### src/rtl/cp0_exception_ctrl.sv
// CP0 exception controller: SR/Cause/EPC/PRId registers, interrupt request
// generation and exception/eret sequencing for a MIPS-style pipeline.
module cp0_exception_ctrl #(
  parameter int unsigned HW_INT_COUNT = 6,
  parameter logic [31:0] SR_RESET     = 32'h0000_FC01,
  parameter logic [31:0] PRID_VALUE   = 32'h9340_A215
) (
  input  logic                    clk,
  input  logic                    reset,
  input  logic [4:0]              read_address,
  output logic [31:0]             read_data,
  input  logic                    write_enable,
  input  logic [4:0]              write_address,
  input  logic [31:0]             write_data,
  input  logic [HW_INT_COUNT-1:0] hw_int,
  input  logic                    exc_valid,
  input  logic [4:0]              exc_code,
  input  logic [31:0]             exc_pc,
  input  logic                    exc_bd,
  input  logic                    eret,
  output logic                    int_req,
  output logic                    exc_taken,
  output logic [31:0]             sr_out,
  output logic [31:0]             cause_out,
  output logic [31:0]             epc_out
);

  localparam int unsigned IM_LO = 10;
  localparam int unsigned IM_HI = 9 + HW_INT_COUNT;

  localparam logic [4:0] ADDR_SR    = 5'd12;
  localparam logic [4:0] ADDR_CAUSE = 5'd13;
  localparam logic [4:0] ADDR_EPC   = 5'd14;
  localparam logic [4:0] ADDR_PRID  = 5'd15;

  logic [HW_INT_COUNT-1:0] im_q, im_d;
  logic [HW_INT_COUNT-1:0] ip_q, ip_d;
  logic                    exl_q, exl_d;
  logic                    ie_q, ie_d;
  logic                    bd_q, bd_d;
  logic [4:0]              exc_code_q, exc_code_d;
  logic [31:0]             epc_q, epc_d;

  logic [31:0] sr_s;
  logic [31:0] cause_s;
  logic        int_req_s;
  logic        exc_taken_s;

  // Assemble architectural SR/Cause views; unimplemented bits read as zero.
  always_comb begin
    sr_s                = 32'h0000_0000;
    sr_s[IM_HI:IM_LO]   = im_q;
    sr_s[1]             = exl_q;
    sr_s[0]             = ie_q;
    cause_s             = 32'h0000_0000;
    cause_s[31]         = bd_q;
    cause_s[IM_HI:IM_LO] = ip_q;
    cause_s[6:2]        = exc_code_q;
  end

  // Interrupt request and exception acceptance; both forced low while in reset.
  always_comb begin
    int_req_s   = reset & (|(ip_q & im_q)) & ie_q & ~exl_q;
    exc_taken_s = reset & (int_req_s | (exc_valid & ~exl_q));
  end

  // Next-state: mtc0 lowest priority, then eret, then exception entry.
  always_comb begin
    im_d       = im_q;
    ie_d       = ie_q;
    exl_d      = exl_q;
    bd_d       = bd_q;
    exc_code_d = exc_code_q;
    epc_d      = epc_q;
    ip_d       = hw_int;

    if (write_enable) begin
      case (write_address)
        ADDR_SR: begin
          im_d  = write_data[IM_HI:IM_LO];
          exl_d = write_data[1];
          ie_d  = write_data[0];
        end
        ADDR_EPC: epc_d = write_data & 32'hFFFF_FFFC;
        default:  epc_d = epc_q;
      endcase
    end else begin
      epc_d = epc_q;
    end

    exl_d = eret ? 1'b0 : exl_d;

    if (exc_taken_s) begin
      exl_d      = 1'b1;
      bd_d       = exc_bd;
      epc_d      = (exc_pc & 32'hFFFF_FFFC) - (exc_bd ? 32'd4 : 32'd0);
      exc_code_d = int_req_s ? 5'd0 : exc_code;
    end else begin
      bd_d = bd_q;
    end
  end

  // State registers with asynchronous active-low reset.
  always_ff @(posedge clk or negedge reset) begin
    if (!reset) begin
      im_q       <= SR_RESET[IM_HI:IM_LO];
      exl_q      <= SR_RESET[1];
      ie_q       <= SR_RESET[0];
      ip_q       <= '0;
      bd_q       <= 1'b0;
      exc_code_q <= 5'd0;
      epc_q      <= 32'h0000_0000;
    end else begin
      im_q       <= im_d;
      exl_q      <= exl_d;
      ie_q       <= ie_d;
      ip_q       <= ip_d;
      bd_q       <= bd_d;
      exc_code_q <= exc_code_d;
      epc_q      <= epc_d;
    end
  end

  // mfc0 read mux, combinational from current state (no write bypass).
  always_comb begin
    case (read_address)
      ADDR_SR:    read_data = sr_s;
      ADDR_CAUSE: read_data = cause_s;
      ADDR_EPC:   read_data = epc_q;
      ADDR_PRID:  read_data = PRID_VALUE;
      default:    read_data = 32'h0000_0000;
    endcase
  end

  assign int_req   = int_req_s;
  assign exc_taken = exc_taken_s;
  assign sr_out    = sr_s;
  assign cause_out = cause_s;
  assign epc_out   = epc_q;

endmodule

### config.mk
export PLATFORM = ihp-sg13g2
export DESIGN_NAME = cp0_exception_ctrl
export DESIGN_NICKNAME = d
export VERILOG_FILES = /design/src/rtl/cp0_exception_ctrl.sv
export SDC_FILE = /design/constraint.sdc
export NUM_CORES = 1
export LEC_CHECK = 0
export ABC_AREA = 1
export BUFFER_PORTS_ARGS = -buffer_cell sg13g2_buf_2
export CAP_MARGIN = 20
export CORE_MARGIN = 20
export CORE_UTILIZATION = 40
export DETAILED_ROUTE_END_ITERATION = 7
export GPL_ROUTABILITY_DRIVEN = 0
export PLACE_DENSITY_LB_ADDON = 0.08
export REMOVE_ABC_BUFFERS = 1
export SLEW_MARGIN = 20
export SYNTH_ARGS = -nofsm -noshare
export SYNTH_HDL_FRONTEND = slang
export SYNTH_SLANG_ARGS = --single-unit
### constraint.sdc
create_clock -name clk -period 3.1 [get_ports clk]
set_input_delay 0.93 -clock clk [delete_from_list [all_inputs] [get_ports clk]]
set_output_delay 0.93 -clock clk [all_outputs]
set_load 0.05 [all_outputs]
## Word-level counts from Yosys, hierarchy flattened

Index checks and enable logic that the tools add are counted.
Widths: inputs -> output; s select.

- Register bits after elaboration: 52
- Bits of input ports: 91
- Output and inout bits: 130
- Word-level logic and storage cells: 40

- Add/subtract/negate cells: 1
- Equality and inequality tests: 6
- Mux-type cells: 10
- Bitwise gates (word level): 8
- Reductions and logical operators: 8

Operators by type and width:

| cell | number |
|---|---|
| $pmux 32 s4 | 1 |
| $mux 32 | 3 |
| $sub 32x3->32 | 1 |
| $eq 5x4->1 const B | 6 |
| $and 6x6->6 | 1 |
| $reduce_and 2->1 | 3 |
| $reduce_bool 3->1 | 2 |
| $reduce_or 6->1 | 1 |
| $and 1x1->1 | 5 |
| $mux 5 | 1 |
| $mux 1 | 4 |
| $reduce_bool 2->1 | 2 |
| $mux 3 | 1 |
| $not 1->1 | 1 |
| $or 1x1->1 | 1 |

## Logic depth before layout (Yosys ltp)

Gate-level depths: netlist of run 1.

- Depth in word-level cells: 9
- Gate-level depth with buffers: 14

## Least setup slack after synthesis of run 1

OpenSTA, ideal clock, no wires.

- Kind: input-to-output
- Start point: input port reset
- End point: output port exc_taken
- Data arrival time: 1.732 ns
- Setup slack: 0.438 ns
- Stages on the path: 5
- Path buffers: 2
- Path through: and3_1 -> nand2_1 -> nand2_1 -> buf_1 -> buf_1

- Longest elaborated chain between the ends: 5

RTL lines:

| item | RTL line | source |
|---|---|---|
| start, declared | 9 | `input logic reset,` |
| $and 1x1->1 (3 in a row) | 63 | `int_req_s = reset & (\|(ip_q & im_q)) & ie_q & ~exl_q;` |
| $or 1x1->1 | 64 | `exc_taken_s = reset & (int_req_s \| (exc_valid & ~exl_q));` |
| $and 1x1->1 * | 64 |  |
| end, declared | 22 | `output logic exc_taken,` |

Mark *: on every way between the ends. The rest lies on a longest branch, timed or not.

## Final worst setup path of run 1

- Start point: input port read_address[2]
- End point: output port read_data[25]

- Longest elaborated chain between the ends: 2
- Elaborated cells on any way between the ends: 5

RTL lines:

| item | RTL line | source |
|---|---|---|
| start, declared | 10 | `input logic [4:0] read_address,` |
| $eq 5x4->1 | 126 | `case (read_address)` |
| $pmux 32 s4 * | 126 |  |
| end, declared | 11 | `output logic [31:0] read_data,` |

Marked as above.

==> results by group, run 1 <==
Route
  • Wirelength, routed: 17,600 µm
  • DR pass1 iterations: 4
  • Metal4 wire length: 271 µm
  • Drt initial violations: 164
  • Wirelength per Cell: 26.7 µm
  • DR WL Metal3: 7910 µm
  • Vias: 3,362
  • DRT antenna net count: 0
  • Vias per std cell: 5.11
  • Drc violations: 0
  • Routed length on Metal2: 9370 µm

Floorplanning
  • Die W: 161 µm
  • # IOs: 221
  • Die height: 161 µm
  • Core Area: 14,100 µm²
  • Initial Util: 0.414
  • DIE AREA: 25,800 µm²
  • Taps Inserted: 0
  • Num rows: 31

Clocking
  • Clock sink total: 50
  • Post-cts gate resize count: 0
  • Cts hold-fix bufs: 0
  • Setup Fix Bufs, Post-CTS: 0
  • Clock Pin Slew Worst Setup and Hold Paths: 50 ps
  • CTS Buf Count: 9
  • CTS root buffer: buf_4
  • H-tree lvl count: 3
  • CTS tree: done
  • CTS max path bufs: 2
  • Clock latency on the worst-skew pair: 240 ps

Synthesis
  • Synth area leader: dfrbpq_1
  • Area share of the largest cell type after synthesis: 0.421
  • Compound-cell area share of the yosys netlist: 0.181
  • Mean Syn Cell Area: 12.8 µm²
  • Post-Synthesis Cells: 456
  • Register area share after synthesis: 0.421
  • Simple-gate share of the synthesized area: 0.235
  • Synth cell types: 26
  • Largest family of logic cells by synthesized area: simple AND/OR/NAND/NOR gates
  • Ranking of synthesized cells by area: dfrbpq_1 42%, buf_1 8.0%, o21ai_1 8.0%
  • Mapped Area: 5820 µm²
  • Proportion of synthesized area in mux cells: 0
  • Register bit total from synthesis: 50
  • Ys Warns: 1
  • Top_reg_cell synth: dfrbpq_1
  • Xor and xnor area share after synthesis: 0.0225

STA
  • Fin. max-slew vios: 0
  • RSZ-0062 raised after global routing: no
  • Worst Skew: 5.13 ps
  • Slew @ Worst Pin: 344 ps
  • Slew HR: 0.863
  • Final hold vios: 0
  • Pins over their fanout limit: 0
  • Crit share post-route: 0.905
  • Setup TNS: 0 ps
  • Final setup violation count: 0
  • Final min period: 2810 ps
  • F_max: 0.356 GHz

Final layout
  • Antenna diode count: 0
  • Commonest non-fill, non-tap cell in the layout: buf_2
  • Most frequent cells in the layout: 175 x buf_2, 64 x inv_1, 60 x nand2_1
  • Area Overhead vs Synth: 31.5%
  • Share of layout cells above drive strength 1: 0.293
  • Layout filler cell count: 854
  • Fin cells: 658
  • Final #Nets: 745

Critical path
  • Crit path arrival time: 1880 ps
  • Startpoint types: primary input
  • Largest fanout on the critical path: 8
  • Worst r2r path cells: 11
  • WS Path Type: in2out
  • Critical Path RT: 2170 ps
  • Endpoint class of the critical path: primary output

Min path
  • Hold depth: 2
  • Worst Hold Class: reg2reg

Global route
  • Global route total overflow: 0
  • First-pass GRT wire length: 25,600 µm
  • Initial antenna violation count: 0
  • Vias in the first global route: 3,496
  • GR Util All Layers: 0.0900
  • Pin count of the biggest net entering global routing: 9

Placed design
  • DP HPWL: 15,200 µm
  • Cells after DPL: 643
  • Port bufs: 172

Power and ir drop
  • PwrDens: 337 nW/µm²
  • LEAKAGE: 433 nW
  • VDD IR-drop max: 5440 µV

Flow run
  • Max Cap Viol: 0

Outcome
  • Status: finished clean
## cell families (layout without fill, tap and decap cells)
group / after synthesis / count (layout)
buffers and inverters: 124 / 281
xor gates and xnor gates: 9 / 9
and+or+nand+nor: 163 / 163
AOI/OAI and AO/OA: 109 / 109
DFF: 50 / 50
other: 1 / 46
## final timing paths
| path | start | slack, ps | to |
|---|---|---|---|
| max | read_address[2] | 290 | read_data[25] |
| min in group asynchronous | reset | 930 | epc_out[5] |
| min reg2reg | im_q[4] | 310 | im_q[4] |
| max in group asynchronous | reset | 1180 | im_q[3] |
| min | im_q[4] | 310 | im_q[4] |
| max reg2reg | im_q[1] | 1270 | epc_out[15] |
## through the flow
step	hold slack (ps)	setup WS (ps)	area, µm²	utilization	power [mW]
after global placement	294	276	7480	0.532	2.33
after CTS	313	297	7650	0.544	2.60
after floorplan	281	-99.5	5660	-	1.98
final	314	294	7650	0.544	2.58
after global routing	336	222	7650	0.544	2.71
after detailed placement	297	243	7480	0.532	2.34
## cells in the mapped netlist, types with 5 or more instances
master,count
xnor2_1,7
a21oi_1,32
a21o_1,11
nor3_2,5
nand2_1,60
nand3_1,23
nor2b_1,13
dfrbpq_1,50
o21ai_1,51
a22oi_1,15
inv_1,58
nor2_1,35
nand2b_1,10
buf_1,64
## worst max-delay path: stages
cell and delay, ps:
buf_2 50, nand2_1 70, nor2_1 100, nand2_1 100
buf_2 150, buf_1 170, o21ai_1 120, buf_2 170
## power by group
part / internal [mW] / switching, mW
clock: 0.113 / 0.147
combinational: 0.299 / 0.750
sequential: 1.17 / 0.0989
total: 1.58 / 0.996
## routing by layer
layer | up-vias | global-route usage | part of all wire
Metal3 | 51 | 0.143 | 0.45
Metal2 | 1481 | 0.226 | 0.53
Metal4 | 0 | 0.000352 | 0.015
Metal1 | 1830 | - | -
Metal5 | - | 0 | 0
## sequential cells by signal (all words and copies together) (netlist names)
signal and flops:
bd_q 1, epc_out 30, exc_code_q 5, exl_q 1
ie_q 1, im_q 6, ip_q 6
## cell type report
cell class / instances / area, µm² / area share
clock inverter: 6 / 32.7 / 0.00427
timing repair buffer: 207 / 1820 / 0.238
sequential: 50 / 2450 / 0.320
inverter: 59 / 327 / 0.0427
tie: 46 / 334 / 0.0437
multi-input combinational: 281 / 2550 / 0.334
clock buffer: 9 / 131 / 0.0171
Power figures use the tool's default switching activity.
==> inputs of run 2 (changes only) <==
--- a/config.mk
+++ b/config.mk
@@ -12,7 +12,7 @@
 export CORE_UTILIZATION = 40
 export DETAILED_ROUTE_END_ITERATION = 7
 export GPL_ROUTABILITY_DRIVEN = 0
-export PLACE_DENSITY_LB_ADDON = 0.08
+export PLACE_DENSITY = 0.73
 export REMOVE_ABC_BUFFERS = 1
 export SLEW_MARGIN = 20
 export SYNTH_ARGS = -nofsm -noshare
==> run 2 against run 1 <==
Compared with the run above: largest power group unchanged; combinational power barely moved; sequential cell count unchanged; via count grew 1.8%; sequential power barely moved; clock skew barely moved; largest cell class unchanged; critical path type unchanged; register-to-register slack worse by 70 ps.
==> results by group, run 2 (synthesis results as in run 1) <==
STA
  • Pins over their fanout limit: 0 (unchanged)
  • F_max: 0.358 GHz (+0.51%)
  • Final min period: 2790 ps (-14.3 ps)
  • Final hold vios: 0 (unchanged)
  • Slew HR: 0.854 (-0.00879)
  • Worst Skew: 4.94 ps (-0.182 ps)
  • Final setup violation count: 0 (unchanged)
  • Slew @ Worst Pin: 366 ps (+22.0 ps)
  • Fin. max-slew vios: 0 (unchanged)
  • RSZ-0062 raised after global routing: no
  • Crit share post-route: 0.900 (-0.00460)
  • Setup TNS: 0 ps (unchanged)

Critical path
  • Crit path arrival time: 1860 ps (-20 ps)
  • Largest fanout on the critical path: 7 (-1)
  • WS Path Type: in2out
  • Critical Path RT: 2170 ps (about the same)
  • Startpoint types: primary input
  • Endpoint class of the critical path: primary output

Clocking
  • CTS root buffer: buf_4
  • CTS tree: done
  • CTS max path bufs: 2 (unchanged)
  • Setup Fix Bufs, Post-CTS: 0 (unchanged)
  • H-tree lvl count: 3 (unchanged)
  • Cts hold-fix bufs: 0 (unchanged)
  • Post-cts gate resize count: 0 (unchanged)
  • Clock Pin Slew Worst Setup and Hold Paths: 50 ps (about the same)
  • CTS Buf Count: 9 (unchanged)
  • Clock latency on the worst-skew pair: 240 ps (about the same)
  • Clock sink total: 50 (unchanged)

Power and ir drop
  • Comb power frac: 0.410 (+0.003)
  • Clock power share: 0.103 (+0.002)
  • Switching power of the nets: 1.01 mW (+1.6%)
  • Sw Share: 0.390 (+0.00377)
  • LEAKAGE: 435 nW (+0.42%)
  • Seq pwr share: 0.487 (-0.005)
  • PwrDens: 339 nW/µm² (+0.48%)
  • Int Power: 1.58 mW (about the same)
  • VDD IR-drop max: 6820 µV (+25%)

Min path
  • Worst Hold Class: reg2reg

Global route
  • Pin count of the biggest net entering global routing: 9 (unchanged)
  • First-pass GRT wire length: 26,300 µm (+2.9%)
  • Initial antenna violation count: 0 (unchanged)
  • GR Util All Layers: 0.0926 (+0.00260)
  • Vias in the first global route: 3,537 (+1.2%)
  • Global route total overflow: 0 (unchanged)

Final layout
  • Area Overhead vs Synth: 31.7%
  • Fin cells: 659 (+0.15%)
  • Antenna diode count: 0 (unchanged)
  • Max FFs per register: 30 (unchanged)
  • Commonest non-fill, non-tap cell in the layout: buf_2
  • Final #Nets: 746 (+0.13%)
  • Final instance area: 7660 µm² (+0.17%)
  • Layout filler cell count: 858 (+0.47%)
  • Share of layout cells above drive strength 1: 0.293 (-0.000445)
  • Most frequent cells in the layout: 174 x buf_2, 64 x inv_1, 60 x nand2_1

Placed design
  • DP HPWL: 15,500 µm (+2.2%)
  • Cells after DPL: 644 (+0.16%)
  • Port bufs: 172 (unchanged)
  • Placed inst area: 7500 µm² (+0.17%)

Floorplanning
  • # IOs: 221 (unchanged)
  • DIE AREA: 25,800 µm² (unchanged)
  • Num rows: 31 (unchanged)
  • Die W: 161 µm (unchanged)
  • Die height: 161 µm (unchanged)
  • Core Area: 14,100 µm² (unchanged)
  • Initial Util: 0.414 (unchanged)
  • Taps Inserted: 0 (unchanged)

Route
  • Vias per std cell: 5.19 (+1.7%)
  • DR pass1 iterations: 4 (unchanged)
  • DRT antenna net count: 0 (unchanged)
  • Vias: 3,423 (+1.8%)
  • Drc violations: 0 (unchanged)
  • Wirelength, routed: 18,000 µm (+2.7%)
  • Drt initial violations: 158 (-3.7%)
  • Wirelength per Cell: 27.4 µm (+2.5%)

Outcome
  • Status: finished clean

Flow run
  • Max Cap Viol: 0 (unchanged)
## run 2: worst paths after layout
| kind | to | startpoint | cells after the start | slack, ps |
|---|---|---|---|---|
| max | read_data[15] | read_address[2] | 9 | 310 |
| max reg2reg | epc_out[4] | im_q[1] | 11 | 1200 |
| max in group asynchronous | ip_q[0] | reset | 4 | 1370 |
| min | im_q[5] | im_q[5] | 2 | 310 |
| min in group asynchronous | epc_out[21] | reset | 1 | 930 |
| min reg2reg | im_q[5] | im_q[5] | 2 | 310 |
## run 2: layout make-up
cell class | count | area [µm²] | share of cell area
Sequential cell | 50 | 2450 | 0.320
Tie cell | 46 | 334 | 0.0436
Timing Repair Buffer | 208 | 1830 | 0.239
Inverter | 59 | 327 | 0.0426
Clock inverter | 6 | 32.7 | 0.00426
Clock buffer | 9 | 131 | 0.0171
Multi-Input combinational cell | 281 | 2550 | 0.333
## run 2: metal layers
layer / global-route usage / vias up / wire (µm)
Metal2: 0.231 / 1533 / 9440
Metal4: 0 / 0 / 301
Metal5: 0 / - / 0
Metal3: 0.149 / 61 / 8280
Metal1: - / 1829 / -
## run 2: power by group through the flow
| stage | logic [mW] | registers (mW) | clock network [mW] |
|---|---|---|---|
| floorplan | 0.379 | 1.60 | 0 |
| global placement | 1.05 | 1.27 | 0 |
| detailed placement | 1.07 | 1.28 | 0 |
| CTS | 1.07 | 1.27 | 0.274 |
| global route | 1.14 | 1.28 | 0.302 |
| finish | 1.06 | 1.27 | 0.267 |
## run 2: through the flow
step	utilization	hold slack, ps	total power, mW	setup slack [ps]
floorplan	-	281	1.98	-99.5
global placement	0.533	294	2.33	303
detailed placement	0.533	295	2.35	222
CTS	0.545	310	2.61	297
global route	0.545	323	2.72	185
finish	0.545	311	2.60	309
## run 2: critical path, stage by stage
cell	delay, ps
buf_2	50
nand2_1	70
nor2b_1	90
nand2_1	60
inv_1	140
buf_1	190
nand2_1	90
nand4_1	70
buf_2	160
==> inputs of run 3 (changes only) <==
--- a/config.mk
+++ b/config.mk
@@ -14,6 +14,7 @@
 export GPL_ROUTABILITY_DRIVEN = 0
 export PLACE_DENSITY = 0.73
 export REMOVE_ABC_BUFFERS = 1
+export SETUP_SLACK_MARGIN = 0.5
 export SLEW_MARGIN = 20
 export SYNTH_ARGS = -nofsm -noshare
 export SYNTH_HDL_FRONTEND = slang
==> run 3 against run 2 <==
Compared with the run above: count of clock-buffer cells in the layout unchanged; sequential share of layout area fell by 1.5 points; sequential power is essentially flat; cell area is 4.8% higher; final cell count grew 0.91%; register-to-register slack better by 130 ps; setup slack gained 190 ps; first-iteration DRC count is 3.2% higher; sequential cell count did not move; core utilization increased by 2.6 points; die area stayed put; hold slack got worse by 1.1 ps.
==> results by group, run 3 (synthesis results as in run 1) <==
Outcome
  • Status: finished clean

Clocking
  • CTS root buffer: buf_4
  • CTS Buf Count: 9 (unchanged)
  • Clock sink total: 50 (unchanged)
  • CTS max path bufs: 2 (unchanged)
  • CTS tree: done
  • H-tree lvl count: 3 (unchanged)
  • Clock latency on the worst-skew pair: 230 ps (about the same)
  • Clock Pin Slew Worst Setup and Hold Paths: 50 ps (about the same)

STA
  • Pins over their fanout limit: 0 (unchanged)
  • Final hold vios: 0 (unchanged)
  • Fin. max-slew vios: 0 (unchanged)
  • Final setup violation count: 0 (unchanged)
  • Slew HR: 0.855 (+0.000966)
  • Final WS setup: 495 ps (+186 ps)
  • Slew @ Worst Pin: 363 ps (-2.42 ps)
  • RSZ-0062 raised after global routing: yes
  • Worst Skew: 4.01 ps (-0.934 ps)
  • Setup TNS: 0 ps (unchanged)
  • F_max: 0.384 GHz (+7.1%)
  • Crit share post-route: 0.840 (-0.0599)
  • Final min period: 2610 ps (-186 ps)

Critical path
  • Critical path depth: 7 (-2)
  • Endpoint class of the critical path: primary output
  • Worst r2r path cells: 11 (unchanged)
  • Critical Path RT: 2170 ps (about the same)
  • FF-to-FF Start: im_q[1]
  • CP top delay family: buffers and inverters
  • Worst setup path startpoint: read_address[1]
  • CP cell instances: buf_2 -> nor2b_2 -> nand2_2 -> buf_8 -> buf_16 -> o21ai_1 -> buf_4
  • Largest fanout on the critical path: 6 (-1)
  • Startpoint types: primary input
  • FF-to-FF setup slack: 1330 ps (+130 ps)
  • CP bufs+invs: 4 (unchanged)
  • Critical Path Sink: read_data[22]
  • WS Path Type: in2out
  • Crit path arrival time: 1680 ps (-180 ps)
  • Worst reg2reg endpoint: epc_out[4]
  • CP max-delay cell: buf_4
  • Worst path max stage delay: 160 ps (-30 ps)

Power and ir drop
  • VDD IR-drop max: 8070 µV (+18%)
  • Int Power: 1.60 mW (+0.80%)
  • Switching power of the nets: 1.01 mW (+0.12%)
  • Comb power frac: 0.414 (+0.004)
  • Seq pwr share: 0.485 (-0.002)
  • Overall Power: 2.61 mW (+0.54%)
  • LEAKAGE: 421 nW (-3.3%)
  • Clock power share: 0.101 (-0.002)
  • Sw Share: 0.388 (-0.00161)
  • PwrDens: 325 nW/µm² (-4.0%)

Global route
  • Gr busiest metal: Metal2
  • Initial antenna violation count: 0 (unchanged)
  • GR Util All Layers: 0.0929 (+0.000306)
  • Grt Metal4 use: 0 (unchanged)
  • Grt Metal2 use: 0.232 (+0.00105)
  • Vias in the first global route: 3,535 (-0.057%)
  • First-pass GRT wire length: 26,400 µm (+0.22%)
  • Global route total overflow: 0 (unchanged)
  • Metal3 usage: 0.149 (+0.000269)
  • Pin count of the biggest net entering global routing: 9 (unchanged)

Final layout
  • Antenna diode count: 0 (unchanged)
  • Most frequent cells in the layout: 158 x buf_2, 61 x inv_1, 54 x nand2_1
  • Area Overhead vs Synth: 38.0%
  • Commonest non-fill, non-tap cell in the layout: buf_2
  • Final instance area: 8030 µm² (+4.8%)
  • Max FFs per register: 30 (unchanged)
  • Share of layout cells above drive strength 1: 0.320 (+0.0274)
  • Final #Nets: 752 (+0.80%)

Route
  • Drc violations: 0 (unchanged)
  • DR pass1 iterations: 4 (unchanged)
  • DRT antenna net count: 0 (unchanged)
  • Wirelength, routed: 18,400 µm (+1.9%)
  • Vias: 3,456 (+0.96%)
  • Drt initial violations: 163 (+3.2%)
  • Wirelength per Cell: 27.6 µm (+0.99%)
  • Vias per std cell: 5.20 (about the same)

Min path
  • Worst Hold Class: reg2reg

Placed design
  • Port bufs: 172 (unchanged)
  • DP HPWL: 15,500 µm (unchanged)
  • Placed inst area: 7500 µm² (unchanged)
  • Pre-CTS setup slack: 222 ps (unchanged)

Floorplanning
  • Core Area: 14,100 µm² (unchanged)
  • Taps Inserted: 0 (unchanged)
  • Die W: 161 µm (unchanged)
  • Initial Util: 0.414 (unchanged)
  • DIE AREA: 25,800 µm² (unchanged)
  • Num rows: 31 (unchanged)
  • Die height: 161 µm (unchanged)
  • # IOs: 221 (unchanged)

Flow run
  • Max Cap Viol: 0 (unchanged)
==> run 3: changes by cell type in the layout (fill, tap and decap cells not counted), moves of 5 or more <==
cell / previous run / this run
nand2_1: 60 / 54
buf_2: 174 / 158
nand2_2: 1 / 7
buf_8: 0 / 5
buf_4: 10 / 25
==> run 3: worst min-delay path, delay by kind of cell, from the launching register on <==
kind | cells | cell delay (ps)
DFF | 1 | 190
and+or+nand+nor | 1 | 60
AOI/OAI and AO/OA | 1 | 30
==> run 3: stage by stage <==
| stage | hold WS, ps | util | instances |
|---|---|---|---|
| finish | 310 | 0.571 | 665 |
| detailed placement | 295 | 0.533 | 644 |
| CTS | 310 | 0.555 | 660 |
| floorplan | 281 | - | 436 |
| global placement | 294 | 0.533 | 644 |
| global route | 323 | 0.571 | 665 |
==> run 3: worst min-delay path by stage <==
stage	startpoint	end	slack, ps	depth (start not counted)
2_1_floorplan	im_q[0]	im_q[0]	280	2
3_3_place_gp	im_q[5]	im_q[5]	290	2
3_5_place_dp	im_q[5]	im_q[5]	290	2
4_1_cts	im_q[5]	im_q[5]	310	2
5_1_grt	im_q[5]	im_q[5]	320	2
6_report	im_q[5]	im_q[5]	310	2
==> run 3: repair_timing <==
action / in CTS / in global routing
setup buffers: 1 / 5
gates cloned: 0 / 0
pin swaps: 2 / 6
resized for setup: 33 / 17
hold buffers: 0 / 0
endpoints found under the setup margin: 31 / 22
==> run 3: routing by layer <==
| layer | vias to the layer above | wire (µm) |
|---|---|---|
| Metal5 | - | 0 |
| Metal4 | 0 | 409 |
| Metal3 | 68 | 8250 |
| Metal2 | 1548 | 9710 |
| Metal1 | 1840 | - |
==> run 3: power by group through the flow <==
stage               logic [mW]  registers, mW  clock network [mW]
floorplan                0.379           1.60                   0
global placement          1.05           1.27                   0
finish                    1.08           1.27               0.263
CTS                       1.07           1.27               0.274
detailed placement        1.07           1.28                   0
global route              1.15           1.29               0.302
==> run 3: cell type report <==
type	instances	area [µm²]
Clock buffer	9	131
Clock inverter	6	32.7
Fill cell	838	6040
Inverter	59	336
Multi-Input combinational cell	281	2590
Sequential cell	50	2450
Tie cell	46	334
Timing Repair Buffer	214	2150
